`src/rtl/counter_sched_pkg.sv`:
```
// Shared constants and FSM state type for the counter scheduler slice.
package counter_sched_pkg;

    localparam int CNT_W       = 10;
    localparam int NUM_REQ_MAX = 8;

    typedef enum logic [1:0] {
        ST_IDLE  = 2'd0,
        ST_CLEAR = 2'd1,
        ST_RUN   = 2'd2,
        ST_DONE  = 2'd3
    } state_t;

endpackage

```
`src/rtl/rr_arbiter.sv`:
```
// Combinational round-robin pick: first set request at or after ptr, wrapping.
module rr_arbiter #(
    parameter int NUM_REQ = 4,
    parameter int PTR_W   = 2
) (
    input  logic [NUM_REQ-1:0] req,
    input  logic [PTR_W-1:0]   ptr,
    output logic [NUM_REQ-1:0] gnt_next
);

    logic [NUM_REQ-1:0] w_rot;
    logic [NUM_REQ-1:0] w_pick;
    logic [PTR_W-1:0]   w_idx;

    // Rotate so ptr lands on bit 0, isolate lowest set bit, rotate back.
    always_comb begin
        w_rot    = '0;
        gnt_next = '0;
        w_idx    = '0;
        for (int unsigned j = 0; j < NUM_REQ; j++) begin
            w_idx    = PTR_W'((j + 32'(ptr)) % NUM_REQ);
            w_rot[j] = req[w_idx];
        end
        w_pick = w_rot & (~w_rot + NUM_REQ'(1));
        for (int unsigned j = 0; j < NUM_REQ; j++) begin
            w_idx           = PTR_W'((j + 32'(ptr)) % NUM_REQ);
            gnt_next[w_idx] = w_pick[j];
        end
    end

endmodule

```
`src/rtl/counter_scheduler.sv`:
```
// Time-shares one external up-counter among NUM_REQ requesters, round-robin,
// clearing and enabling it until each owner's latched terminal count.
module counter_scheduler #(
    parameter int NUM_REQ = 4,
    parameter int CNT_W   = counter_sched_pkg::CNT_W
) (
    input  logic                     clk,
    input  logic                     reset,
    input  logic [NUM_REQ-1:0]       req,
    input  logic [NUM_REQ*CNT_W-1:0] req_len,
    output logic [NUM_REQ-1:0]       grant,
    output logic [NUM_REQ-1:0]       done,
    output logic                     busy,
    output logic                     cnt_clear,
    output logic                     cnt_en,
    input  logic [CNT_W-1:0]         cnt_value
);
    import counter_sched_pkg::*;

    localparam int PTR_W = (NUM_REQ > 1) ? $clog2(NUM_REQ) : 1;

    state_t             r_state;
    logic [NUM_REQ-1:0] r_grant;
    logic [NUM_REQ-1:0] r_done;
    logic [CNT_W-1:0]   r_len;
    logic [PTR_W-1:0]   r_ptr;
    logic               r_busy;
    logic               r_clear;

    logic [NUM_REQ-1:0] w_gnt_next;
    logic [CNT_W-1:0]   w_len_next;
    logic [PTR_W-1:0]   w_ptr_next;
    logic               w_owner_req;
    logic               w_at_term;

    rr_arbiter #(
        .NUM_REQ (NUM_REQ),
        .PTR_W   (PTR_W)
    ) u_arb (
        .req      (req),
        .ptr      (r_ptr),
        .gnt_next (w_gnt_next)
    );

    always_comb begin
        w_len_next = '0;
        w_ptr_next = '0;
        for (int unsigned i = 0; i < NUM_REQ; i++) begin
            if (w_gnt_next[i]) w_len_next = req_len[i*CNT_W +: CNT_W];
            if (r_grant[i])    w_ptr_next = (i == NUM_REQ - 1) ? '0 : PTR_W'(i + 1);
        end
    end

    assign w_owner_req = |(req & r_grant);
    assign w_at_term   = (cnt_value == r_len);

    always_ff @(posedge clk or negedge reset) begin
        if (!reset) begin
            r_state <= ST_IDLE;
            r_grant <= '0;
            r_done  <= '0;
            r_len   <= '0;
            r_ptr   <= '0;
            r_busy  <= 1'b0;
            r_clear <= 1'b0;
        end else begin
            case (r_state)
                ST_IDLE: begin
                    if (|req) begin
                        r_grant <= w_gnt_next;
                        r_len   <= w_len_next;
                        r_busy  <= 1'b1;
                        r_clear <= 1'b1;
                        r_state <= ST_CLEAR;
                    end
                end
                ST_CLEAR: begin
                    r_clear <= 1'b0;
                    if (!w_owner_req) begin
                        r_grant <= '0;
                        r_busy  <= 1'b0;
                        r_ptr   <= w_ptr_next;
                        r_state <= ST_IDLE;
                    end else begin
                        r_state <= ST_RUN;
                    end
                end
                ST_RUN: begin
                    if (!w_owner_req) begin
                        r_grant <= '0;
                        r_busy  <= 1'b0;
                        r_ptr   <= w_ptr_next;
                        r_state <= ST_IDLE;
                    end else if (w_at_term) begin
                        r_done  <= r_grant;
                        r_state <= ST_DONE;
                    end
                end
                ST_DONE: begin
                    r_done  <= '0;
                    r_grant <= '0;
                    r_busy  <= 1'b0;
                    r_ptr   <= w_ptr_next;
                    r_state <= ST_IDLE;
                end
                default: r_state <= ST_IDLE;
            endcase
        end
    end

    // Enable is gated live so an owner dropping req stops the count that cycle.
    assign cnt_en    = (r_state == ST_RUN) && !w_at_term && w_owner_req;
    assign grant     = r_grant;
    assign done      = r_done;
    assign busy      = r_busy;
    assign cnt_clear = r_clear;

endmodule

```
`config.mk`:
```
export PLATFORM = asap7
export DESIGN_NAME = counter_scheduler
export DESIGN_NICKNAME = d
export VERILOG_FILES = /design/src/rtl/counter_sched_pkg.sv /design/src/rtl/rr_arbiter.sv /design/src/rtl/counter_scheduler.sv
export SDC_FILE = /design/constraint.sdc
export NUM_CORES = 1
export LEC_CHECK = 0
export BUFFER_PORTS_ARGS = -buffer_cell BUFx2_ASAP7_75t_R
export CORE_MARGIN = 1
export CORE_UTILIZATION = 42
export CORNER = BC
export CTS_BUF_LIST = BUFx2_ASAP7_75t_R
export DETAILED_ROUTE_END_ITERATION = 10
export PLACE_DENSITY = 0.7
export SYNTH_ARGS = -nofsm -noshare
export SYNTH_HDL_FRONTEND = slang
export SYNTH_SLANG_ARGS = --single-unit
```
`constraint.sdc`:
```
# times in ps, capacitances in fF
create_clock -name clk -period 340 [get_ports clk]
set_input_delay 51 -clock clk [delete_from_list [all_inputs] [get_ports clk]]
set_output_delay 51 -clock clk [all_outputs]
set_load 1 [all_outputs]
```
==> out/qor.txt <==
register area: 9.10 µm²
Die Footprint: 91.1 µm²
fin crit share: 74.3%
hold_ws: 19.6 ps
TritonCTS clock tree: built
R2R setup slack: 136 ps
type of the tightest min-delay check: in -> async
Post-CTS Setup Bufs: 0
final hold vios: 0
Layout area overhead: 27.5%
Post-CTS Hold Fix Bufs: 0
placed insts: 296
Worst Setup End Kind: primary output
number of remaining DRC errors: 0
Critical Path Source: r_len[3]
Mapped Area: 23.9 µm²
arrival time worst endpoint: 202 ps
DRT Pass-1 Iters: 3
Power Total: 654 µW
CP max-delay cell: DFFASRHQNx1
Syn Inst Count: 164
row cnt: 27
clock sinks: 24
maximum number of pins on one net before global-route repair: 25
fillers: 322
first-pass GRT wire length: 845 µm
Clk Latency, worst-skew pair: 36 ps
Slowest Stage Delay on Critical Path: 53 ps
leak pwr: 0.0148 µW
status: completed
Distinct cells, synth: 34
Nets: 303
synthesis-stage register bit count: 24
Max clock buf depth: 2
io pins: 67
share of layout cells above drive strength 1: 52.4%
clk_skew: 3.23 ps
Syn. warnings: 1
critical-path cell list: XOR2x1, OA211x2, AND4x2, NAND2x1, AND3x1, BUFx2
register area share after synthesis: 38.0%
Startpoint Class: flip-flop
Initial Utilization: 43.7%
die height: 9.55 µm
area of the multi-input gates: 12.9 µm²
Slew @ Worst Pin: 113 ps
WL/cell: 1.70 µm
die span in x: 9.55 µm
critical-path maximum fanout: 5
Core ar.: 54.7 µm²
worst rel slew slack: 64.8%
kind of critical path: reg -> out
Period minus WS final: 253 ps
Max Freq: 3960 MHz
post-DP HPWL: 402 µm
VDD IR max: 3.72 mV
routability cong.: 0.505
post-CTS sizing: 0
CTS root buf: BUFx2
post-route insts no fill: 300
Total Routing Usage GR: 7.39%
Initial DRC Count: 39
Total Routed Length: 509 µm
RR Endpoint: r_len[7]
Worst R2R Start: r_ptr[1]
post-route ant nets: 0
clock-pin slew on the worst setup and hold paths: 30 ps
Inserted Clock Buffers: 3
Fin Setup TNS: 0 ps
Vias: 1884
PortBufs: 66
RSZ-0062 raised after global routing: false
Final Max Slew Viols: 0
Max-cap violations: 0
vias in the first global route: 1803
reg2reg path depth: 5
Power per Cell Area: 21400 nW/µm²
global route overflow: 0
htree depth: 1
# diodes: 0
vias per cell: 6.28
mean post-synth cell area: 0.146 µm²
# setup viols final: 0
Req. time, crit path: 289 ps
[area by class of cell]
cell class | count | area share [%]
flip-flops and latches | 24 | 29.8
tie cells | 24 | 3.44
repair buffers | 67 | 16.1
clock inverters | 1 | 0.191
multi-input cells | 112 | 42.3
inverters | 15 | 2.34
well taps | 54 | 5.16
clock buffers | 3 | 0.717
[critical path: cells and delay by family, from the launching register on]
family                 cells  cell delay [ps]
buffers and inverters      1               14
AND/OR/NAND/NOR            3               50
flip-flops                 1               53
AO/OA/AOI/OAI              1               26
XOR/XNOR                   1               21
[how the worst max path moves through the flow]
stage                   to  cells after the start
finish              cnt_en                      6
global route        cnt_en                      6
CTS                 cnt_en                      6
detailed placement  cnt_en                      7
global placement    cnt_en                      7
floorplan           cnt_en                      5
[routing by layer]
| layer | GRT usage, % | share of wire (%) | wire [µm] |
|---|---|---|---|
| M2 | 16.1 | 37 | 190 |
| M3 | 13.5 | 44 | 225 |
| M4 | 1.70 | 8.6 | 44 |
| M5 | 5.13 | 9.6 | 49 |
| M6 | 0 | 0 | 0 |
| M7 | 0 | 0 | 0 |
[synth_stat cells (all sizes together)]
| cell | n | area [µm²] |
|---|---|---|
| TIEHI | 1 | 0.0437 |
| AO22 | 6 | 0.802 |
| AND3 | 2 | 0.175 |
| OR2 | 4 | 0.379 |
| BUF | 12 | 1.17 |
| XOR2 | 8 | 1.31 |
| INV | 15 | 0.714 |
| NOR2 | 3 | 0.321 |
| AO222 | 10 | 1.75 |
| OA21 | 17 | 1.74 |
| NAND2 | 15 | 1.31 |
| OAI22 | 1 | 0.146 |
| OR4 | 2 | 0.204 |
| AO32 | 4 | 0.496 |
| AOI211 | 2 | 0.350 |
| AO21 | 15 | 1.31 |
| AOI21 | 2 | 0.233 |
| OR3 | 1 | 0.0875 |
| AND4 | 3 | 0.335 |
| OA211 | 4 | 0.467 |
| DFFASRHQN | 24 | 9.10 |
| AND2 | 6 | 0.525 |
| OAI21 | 5 | 0.583 |
| NAND3 | 1 | 0.160 |
| OA31 | 1 | 0.219 |
[stage by stage]
stage	util, %	instance area [µm²]	setup WS, ps
after floorplan	-	24.9	150
after global placement	55.3	30.2	119
after detailed placement	55.3	30.2	118
after CTS	55.8	30.5	86.4
after global routing	55.8	30.5	78.5
final	55.8	30.5	87.3
[sequential cells by signal, summed over array words and instances, names as in the netlist]
name and flops:
cnt_clear 1, grant 4, done 4, busy 1
r_ptr 2, r_len 10, r_state 2
[power by group]
| group | leakage, µW | total (µW) | internal (µW) | switching [µW] |
|---|---|---|---|---|
| clock | 0.000163 | 45.7 | 13.1 | 32.6 |
| combinational | 0.0119 | 384 | 220 | 164 |
| sequential | 0.00273 | 224 | 170 | 54.5 |
| total | 0.0148 | 654 | 403 | 251 |
[layout by cell type (no fill, tap or decap)]
cell         instances
BUFx2               69
DFFASRHQNx1         24
TIEHIx1             24
OA21x2              17
NAND2x1             15
AO21x1              15
INVx1               11
AO222x2             10
XOR2x2               6
AND2x2               6
INVx2                5
AO22x1               5
OAI21x1              5
OA211x2              4
OR2x2                3
XOR2x1               2
AND4x2               2
AND3x1               2
AO32x1               2
AOI21x1              2
OR4x1                2
NOR2x1               2
AO32x2               2
AOI211x1             2
AO22x2               1
AND4x1               1
OAI22x1              1
NOR2x2               1
NAND3x1              1
OA31x2               1
OR3x1                1
OR2x4                1
BUFx3                1
[kinds of logic (layout without fill, tap and decap cells)]
group / after synthesis / in the layout / synth area share (%)
XOR/XNOR: 8 / 8 / 5.48
AND/OR/NAND/NOR: 37 / 37 / 14.6
AO/OA/AOI/OAI: 67 / 67 / 33.8
buffers and inverters: 27 / 86 / 7.86
flip-flops: 24 / 24 / 38.0
other: 1 / 24 / 0.183
(Power assumes the default switching activity.)
